===== src/rtl/gsensor_spi3_responder.sv =====
// -----------------------------------------------------------------------------
// gsensor_spi3_responder
//
// Peripheral end of the 3-wire SPI accelerometer link. It emulates the sensor's
// register map and answers register reads and writes from the SPI master. XYZ
// samples come from a fabric-side source, and the block raises an interrupt
// when new data arrives.
//
// Frame: a command byte sent MSB first {R/W, MB, addr[5:0]}, then any number
//        of data bytes. SPI mode 3 is used, so SCLK idles high. The responder
//        samples SDAT on SCLK rise and drives SDAT on SCLK fall.
//
// Ports
//   clk_clk       system clock, at least 8x the SCLK frequency
//   reset_reset   asynchronous active-high reset
//   spi_sclk      SPI clock from the master
//   spi_cs_n      chip select, active low
//   spi_sdat_in   SDAT pad input
//   spi_sdat_out  SDAT value to drive (the top level builds the tristate)
//   spi_sdat_oe   SDAT output enable
//   g_sensor_int  DATA_READY interrupt, active high, registered
//   sample_valid  one-cycle strobe that marks a new XYZ sample
//   sample_x/y/z  16-bit two's-complement sample values
// -----------------------------------------------------------------------------
module gsensor_spi3_responder #(
  parameter logic [7:0]  DEVID       = 8'hE5,
  parameter int unsigned SYNC_STAGES = 2
) (
  input  logic        clk_clk,
  input  logic        reset_reset,
  input  logic        spi_sclk,
  input  logic        spi_cs_n,
  input  logic        spi_sdat_in,
  output logic        spi_sdat_out,
  output logic        spi_sdat_oe,
  output logic        g_sensor_int,
  input  logic        sample_valid,
  input  logic [15:0] sample_x,
  input  logic [15:0] sample_y,
  input  logic [15:0] sample_z
);

  localparam logic [5:0] ADDR_DEVID       = 6'h00;
  localparam logic [5:0] ADDR_BW_RATE     = 6'h2C;
  localparam logic [5:0] ADDR_POWER_CTL   = 6'h2D;
  localparam logic [5:0] ADDR_INT_ENABLE  = 6'h2E;
  localparam logic [5:0] ADDR_INT_SOURCE  = 6'h30;
  localparam logic [5:0] ADDR_DATA_FORMAT = 6'h31;
  localparam logic [5:0] ADDR_DATA_FIRST  = 6'h32;
  localparam logic [5:0] ADDR_DATA_LAST   = 6'h37;

  typedef enum logic [1:0] {
    ST_IDLE,
    ST_CMD,
    ST_WDATA,
    ST_RDATA
  } state_t;

  // ---------------------------------------------------------------------------
  // Input synchronizers and edge detection
  // ---------------------------------------------------------------------------
  logic [SYNC_STAGES-1:0] sclk_sync_q, sclk_sync_d;
  logic [SYNC_STAGES-1:0] cs_sync_q,   cs_sync_d;
  logic [SYNC_STAGES-1:0] sdat_sync_q, sdat_sync_d;
  logic                   sclk_prev_q, sclk_prev_d;
  logic                   cs_prev_q,   cs_prev_d;

  logic sclk_s, cs_s, sdat_s;
  logic sclk_rise, sclk_fall, cs_rise, cs_fall;

  assign sclk_s = sclk_sync_q[SYNC_STAGES-1];
  assign cs_s   = cs_sync_q[SYNC_STAGES-1];
  assign sdat_s = sdat_sync_q[SYNC_STAGES-1];

  assign sclk_rise =  sclk_s & ~sclk_prev_q;
  assign sclk_fall = ~sclk_s &  sclk_prev_q;
  assign cs_rise   =  cs_s   & ~cs_prev_q;
  assign cs_fall   = ~cs_s   &  cs_prev_q;

  always_comb begin
    sclk_sync_d = {sclk_sync_q[SYNC_STAGES-2:0], spi_sclk};
    cs_sync_d   = {cs_sync_q[SYNC_STAGES-2:0],   spi_cs_n};
    sdat_sync_d = {sdat_sync_q[SYNC_STAGES-2:0], spi_sdat_in};
    sclk_prev_d = sclk_s;
    cs_prev_d   = cs_s;
  end

  // ---------------------------------------------------------------------------
  // Protocol and register state
  // ---------------------------------------------------------------------------
  state_t      state_q,       state_d;
  logic [2:0]  bit_cnt_q,     bit_cnt_d;
  logic [7:0]  shift_q,       shift_d;
  logic [5:0]  addr_q,        addr_d;
  logic        mb_q,          mb_d;
  logic        wr_en_q,       wr_en_d;
  logic [7:0]  wr_data_q,     wr_data_d;
  logic        sdat_out_q,    sdat_out_d;
  logic        sdat_oe_q,     sdat_oe_d;
  logic        int_q,         int_d;

  logic [7:0]  bw_rate_q,     bw_rate_d;
  logic [7:0]  power_ctl_q,   power_ctl_d;
  logic        int_en_q,      int_en_d;     // INT_ENABLE[7] only
  logic [7:0]  data_format_q, data_format_d;
  logic [47:0] data_q,        data_d;       // 0x32..0x37, byte 0 at [7:0]
  logic        data_ready_q,  data_ready_d;
  logic        pend_q,        pend_d;
  logic [47:0] pend_data_q,   pend_data_d;

  logic [7:0]  rd_byte;
  logic [47:0] sample_word;
  logic        set_ready;
  logic        clr_ready;

  // Little-endian packing, so DATAX0 = sample_x[7:0] sits at address 0x32.
  assign sample_word = {sample_z, sample_y, sample_x};

  // Register read mux, addressed by the current frame address.
  always_comb begin
    rd_byte = 8'h00;
    case (addr_q)
      ADDR_DEVID:       rd_byte = DEVID;
      ADDR_BW_RATE:     rd_byte = bw_rate_q;
      ADDR_POWER_CTL:   rd_byte = power_ctl_q;
      ADDR_INT_ENABLE:  rd_byte = {int_en_q, 7'b0};
      ADDR_INT_SOURCE:  rd_byte = {data_ready_q, 7'b0};
      ADDR_DATA_FORMAT: rd_byte = data_format_q;
      6'h32:            rd_byte = data_q[7:0];
      6'h33:            rd_byte = data_q[15:8];
      6'h34:            rd_byte = data_q[23:16];
      6'h35:            rd_byte = data_q[31:24];
      6'h36:            rd_byte = data_q[39:32];
      6'h37:            rd_byte = data_q[47:40];
      default:          rd_byte = 8'h00;
    endcase
  end

  // NOTE: every signal written here is first given a default value. Without
  // one, a path that skips an assignment would infer a latch.
  always_comb begin
    state_d       = state_q;
    bit_cnt_d     = bit_cnt_q;
    shift_d       = shift_q;
    addr_d        = addr_q;
    mb_d          = mb_q;
    wr_en_d       = 1'b0;
    wr_data_d     = wr_data_q;
    sdat_out_d    = sdat_out_q;
    sdat_oe_d     = sdat_oe_q;
    bw_rate_d     = bw_rate_q;
    power_ctl_d   = power_ctl_q;
    int_en_d      = int_en_q;
    data_format_d = data_format_q;
    data_d        = data_q;
    pend_d        = pend_q;
    pend_data_d   = pend_data_q;
    set_ready     = 1'b0;
    clr_ready     = 1'b0;

    // A byte completed on the previous cycle is committed now. The address
    // steps even when the target is read-only or unmapped.
    if (wr_en_q) begin
      case (addr_q)
        ADDR_BW_RATE:     bw_rate_d     = wr_data_q;
        ADDR_POWER_CTL:   power_ctl_d   = wr_data_q;
        ADDR_INT_ENABLE:  int_en_d      = wr_data_q[7];
        ADDR_DATA_FORMAT: data_format_d = wr_data_q;
        default:          ;
      endcase
      if (mb_q) addr_d = addr_q + 6'd1;
    end

    if (cs_rise) begin
      // End of frame, or an abort. A partial byte is dropped because only a
      // full byte ever raises wr_en.
      state_d    = ST_IDLE;
      sdat_oe_d  = 1'b0;
      sdat_out_d = 1'b0;
    end else begin
      case (state_q)
        ST_IDLE: begin
          if (cs_fall) begin
            state_d   = ST_CMD;
            bit_cnt_d = 3'd0;
            shift_d   = 8'h00;
          end
        end

        ST_CMD: begin
          if (sclk_rise) begin
            shift_d   = {shift_q[6:0], sdat_s};
            bit_cnt_d = bit_cnt_q + 3'd1;
            if (bit_cnt_q == 3'd7) begin
              mb_d    = shift_d[6];
              addr_d  = shift_d[5:0];
              state_d = shift_d[7] ? ST_RDATA : ST_WDATA;
            end
          end
        end

        ST_WDATA: begin
          if (sclk_rise) begin
            shift_d   = {shift_q[6:0], sdat_s};
            bit_cnt_d = bit_cnt_q + 3'd1;
            if (bit_cnt_q == 3'd7) begin
              wr_en_d   = 1'b1;
              wr_data_d = shift_d;
            end
          end
        end

        ST_RDATA: begin
          if (sclk_fall) begin
            sdat_oe_d = 1'b1;
            bit_cnt_d = bit_cnt_q + 3'd1;
            if (bit_cnt_q == 3'd0) begin
              // Byte boundary: fetch the register, present its MSB, and step
              // the address for the next byte.
              sdat_out_d = rd_byte[7];
              shift_d    = {rd_byte[6:0], 1'b0};
              clr_ready  = (addr_q >= ADDR_DATA_FIRST) && (addr_q <= ADDR_DATA_LAST);
              if (mb_q) addr_d = addr_q + 6'd1;
            end else begin
              sdat_out_d = shift_q[7];
              shift_d    = {shift_q[6:0], 1'b0};
            end
          end
        end

        default: state_d = ST_IDLE;
      endcase
    end

    // Sample capture. While a frame is open the sample is parked so that a
    // multi-byte read sees one coherent sample. A strobe on the same cycle as
    // the CS_N rise is newer than the parked sample and overrides it.
    if (cs_rise && pend_q) begin
      data_d    = pend_data_q;
      pend_d    = 1'b0;
      set_ready = 1'b1;
    end
    if (sample_valid && power_ctl_q[3]) begin
      if (cs_s) begin
        data_d    = sample_word;
        set_ready = 1'b1;
      end else begin
        pend_d      = 1'b1;
        pend_data_d = sample_word;
      end
    end

    // When a set and a clear land on the same cycle, the set wins.
    if (set_ready)      data_ready_d = 1'b1;
    else if (clr_ready) data_ready_d = 1'b0;
    else                data_ready_d = data_ready_q;

    int_d = data_ready_q & int_en_q;
  end

  // NOTE: sequential state uses non-blocking assignments only, so every flop
  // samples the values from before the clock edge.
  // NOTE: the sample registers are plain flops, not a memory array, so they
  // are reset along with the rest of the state.
  always_ff @(posedge clk_clk or posedge reset_reset) begin
    if (reset_reset) begin
      sclk_sync_q   <= '1;
      cs_sync_q     <= '1;
      sdat_sync_q   <= '0;
      sclk_prev_q   <= 1'b1;
      cs_prev_q     <= 1'b1;
      state_q       <= ST_IDLE;
      bit_cnt_q     <= 3'd0;
      shift_q       <= 8'h00;
      addr_q        <= 6'h00;
      mb_q          <= 1'b0;
      wr_en_q       <= 1'b0;
      wr_data_q     <= 8'h00;
      sdat_out_q    <= 1'b0;
      sdat_oe_q     <= 1'b0;
      int_q         <= 1'b0;
      bw_rate_q     <= 8'h0A;
      power_ctl_q   <= 8'h00;
      int_en_q      <= 1'b0;
      data_format_q <= 8'h00;
      data_q        <= 48'h0;
      data_ready_q  <= 1'b0;
      pend_q        <= 1'b0;
      pend_data_q   <= 48'h0;
    end else begin
      sclk_sync_q   <= sclk_sync_d;
      cs_sync_q     <= cs_sync_d;
      sdat_sync_q   <= sdat_sync_d;
      sclk_prev_q   <= sclk_prev_d;
      cs_prev_q     <= cs_prev_d;
      state_q       <= state_d;
      bit_cnt_q     <= bit_cnt_d;
      shift_q       <= shift_d;
      addr_q        <= addr_d;
      mb_q          <= mb_d;
      wr_en_q       <= wr_en_d;
      wr_data_q     <= wr_data_d;
      sdat_out_q    <= sdat_out_d;
      sdat_oe_q     <= sdat_oe_d;
      int_q         <= int_d;
      bw_rate_q     <= bw_rate_d;
      power_ctl_q   <= power_ctl_d;
      int_en_q      <= int_en_d;
      data_format_q <= data_format_d;
      data_q        <= data_d;
      data_ready_q  <= data_ready_d;
      pend_q        <= pend_d;
      pend_data_q   <= pend_data_d;
    end
  end

  assign spi_sdat_out = sdat_out_q;
  assign spi_sdat_oe  = sdat_oe_q;
  assign g_sensor_int = int_q;

endmodule


===== config.mk =====
export PLATFORM = asap7
export DESIGN_NAME = gsensor_spi3_responder
export DESIGN_NICKNAME = d
export VERILOG_FILES = /design/src/rtl/gsensor_spi3_responder.sv
export SDC_FILE = /design/constraint.sdc
export NUM_CORES = 1
export LEC_CHECK = 0
export BUFFER_PORTS_ARGS = -buffer_cell BUFx2_ASAP7_75t_R
export CAP_MARGIN = 15
export CORE_MARGIN = 1.2
export CORE_UTILIZATION = 65
export CORNER = TC
export CTS_BUF_LIST = BUFx4_ASAP7_75t_R BUFx8_ASAP7_75t_R
export CTS_CLUSTER_DIAMETER = 20
export DETAILED_ROUTE_END_ITERATION = 16
export GPL_TIMING_DRIVEN = 0
export PLACE_DENSITY = 0.94
export SLEW_MARGIN = 20
export SYNTH_ARGS = -nofsm -noshare
export SYNTH_HDL_FRONTEND = slang
export SYNTH_SLANG_ARGS = --single-unit

===== constraint.sdc =====
# times in ps, capacitances in fF
create_clock -name clk_clk -period 1720 [get_ports clk_clk]
set_clock_uncertainty 5 [all_clocks]
set_input_delay 344 -clock clk_clk [delete_from_list [all_inputs] [get_ports clk_clk]]
set_output_delay 344 -clock clk_clk [all_outputs]
set_load 0.5 [all_outputs]

==> impl_metrics.ini <==
[synthesis]
synth_ff_type = DFFASRHQNx1
syn-instance-count = 822
async_flop_share = 1.00
ys_types = 36
netlist_area_um2 = 123
synth_area_per_cell_um2 = 0.150
yosysWarnings = 1
ys_ff_latch = 163
synth_seq_area_share = 0.503

[routing]
first_pass_iters = 4
routed-via-count = 8825
vias_per_cell = 7.51
wl_per_cell_um = 2.19
antenna_left = 0
drc = 0
wl_um = 2580
drt_iter0_markers = 237

[cts]
cts-root-buf = BUFx4
cts_resized = 0
cts_tree = built
clockBufferDepth = 2
htreeDepth = 4
path_clk_slew_ps = 20
cts_setup_buffers = 0
ctsHoldBuffers = 0
cts.sinks = 163
clkLatencyLatePin_ps = 81
numCtsBuffers = 17

[cells_and_area]
n_fill_cell = 832
finalCoreUtilization = 0.775
final_cell_mix = DFFASRHQNx1 (163), TIEHIx1 (163), NAND2x1 (126)
final_cell_area_um2 = 143
syn_to_final_growth_pct = 16.2
final_nets = 1116
diodes = 0
layoutNonFillerInstCount = 1175
drive_gt1_frac = 0.314

[floorplanning]
dieArea_um2 = 261
die_w_um = 16.2
top_level_ports = 57
core_um2 = 184
initial_core_util = 0.666
rows = 50
chipHeight_um = 16.2

[place]
placed_area_um2 = 138
port_buffers = 56
hpwl_um = 1930
dp_cells = 1143
place_congestion = 0.621
place_ws_ps = 1125

[min_path]
min_from = sdat_sync_q[0]$_DFF_PP0_
hold_path_class = flip-flop to flip-flop

[setup_path]
r2r-start = addr_q[5]$_DFF_PP0_
critPathMaxFanout = 2
crit_required_ps = 1371
arrival_ps = 174
crit_type = flip-flop to output port
startpoint_type = flip-flop
critPathLaunch = spi_sdat_out$_DFFE_PP0P_
worstSetupEndpointType = output port

[pwr]
power_mw = 0.261
leakage_nw = 107
ir_drop_uv = 823
powerDensity_nw_per_um2 = 1820

[timing]
holdWs_ps = 37.9
slew_viol_final = 0
slew_headroom = 0.725
fin_ws_ps = 1197
setup_violations = 0
rsz0062_at_grt = no
post-route-period-util = 0.304
fin_crit_ps = 523
final.setup.tns_ps = 0
worst_slew_pin_slew_ps = 88.0
hold_viol = 0
max_freq_mhz = 1910

[grt]
grt_pass1_wl_um = 4080
grt_pass1_vias = 8014
grt_max_degree = 50
track_usage = 0.121
gr-total-overflow = 0

[flow_run]
maxCapViolations = 0

[status]
outcome = complete, no violations
[critical path, stage by stage (launching register included)]
cell and delay, ps:
DFFASRHQNx1 62, INVx1 13, BUFx2 19
[layout make-up]
| cell class | count | area [um^2] | area share |
|---|---|---|---|
| Sequential cell | 163 | 61.8 | 0.433 |
| Multi-Input combinational cell | 524 | 53.1 | 0.372 |
| Tie cell | 163 | 7.13 | 0.0499 |
| Timing Repair Buffer | 59 | 5.39 | 0.0378 |
| Buffer | 56 | 4.52 | 0.0316 |
| Inverter | 78 | 3.48 | 0.0244 |
| Clock buffer | 18 | 3.00 | 0.0210 |
| Tap cell | 100 | 2.92 | 0.0204 |
| Clock inverter | 14 | 1.50 | 0.0105 |
[sequential cells by signal (all words and copies together), names as in the netlist, 2 cells and up]
| signal | count |
|---|---|
| data_format_q | 8 |
| state_q | 2 |
| addr_q | 6 |
| bw_rate_q | 8 |
| sclk_sync_q | 2 |
| wr_data_q | 8 |
| power_ctl_q | 8 |
| cs_sync_q | 2 |
| data_q | 48 |
| sdat_sync_q | 2 |
| pend_data_q | 48 |
| bit_cnt_q | 3 |
| shift_q | 8 |
[metal layers]
layer	up-vias	wire (um)	GRT usage
M1	3139	-	-
M2	4786	823	0.292
M3	835	1320	0.249
M4	65	378	0.0306
M6	0	0	0
M5	0	56	0.0242
M7	-	0	0
[path summary, 6_finish.rpt]
kind                                                to  cells past startpoint  slack, ps
max                                       spi_sdat_out                      2       1197
min                           sdat_sync_q[1]$_DFF_PP0_                      1         38
max reg2reg                   bw_rate_q[0]$_DFFE_PP0P_                      6       1383
min reg2reg                   sdat_sync_q[1]$_DFF_PP0_                      1         38
max in group asynchronous     sclk_sync_q[0]$_DFF_PP1_                      5       1247
min in group asynchronous  pend_data_q[38]$_DFFE_PP0P_                      2        267
[cell usage after synthesis (2+ instances only)]
master | count | area (um^2)
OAI22x1 | 15 | 2.19
NAND2x1 | 126 | 11.0
AND4x1 | 7 | 0.714
OR5x1 | 7 | 0.816
AO22x1 | 3 | 0.394
AO21x1 | 61 | 5.34
NOR2x1 | 15 | 1.31
OR3x1 | 16 | 1.40
OAI21x1 | 12 | 1.40
BUFx6f | 4 | 0.583
OA22x2 | 11 | 1.60
AO32x1 | 11 | 1.28
INVx1 | 76 | 3.32
INVx2 | 2 | 0.117
XNOR2x2 | 4 | 0.642
AND3x1 | 11 | 0.962
BUFx2 | 42 | 3.06
OA211x2 | 51 | 5.95
OA21x2 | 70 | 7.14
AOI21x1 | 29 | 3.38
OR2x2 | 15 | 1.31
AO221x1 | 3 | 0.437
OR4x1 | 15 | 1.53
DFFASRHQNx1 | 163 | 61.8
BUFx3 | 10 | 0.875
AND2x2 | 33 | 2.89
[logic make-up (layout without fill, tap and decap cells)]
kind of cell           after synthesis  after routing  share of synthesized area
flip-flops                         163            163                      0.503
buffers and inverters              134            225                     0.0648
XOR/XNOR                             6              6                    0.00795
AO/OA/AOI/OAI                      270            270                      0.242
other                                1            163                   0.000356
AND/OR/NAND/NOR                    248            248                      0.182
[where the power goes]
part | internal, mW | leakage, nW | switching, mW
registers | 0.106 | 28.3 | 0.0136
clock network | 0.0377 | 5.61 | 0.0448
logic | 0.0263 | 73.3 | 0.0320
No activity file was read; power rests on OpenSTA's default activity.
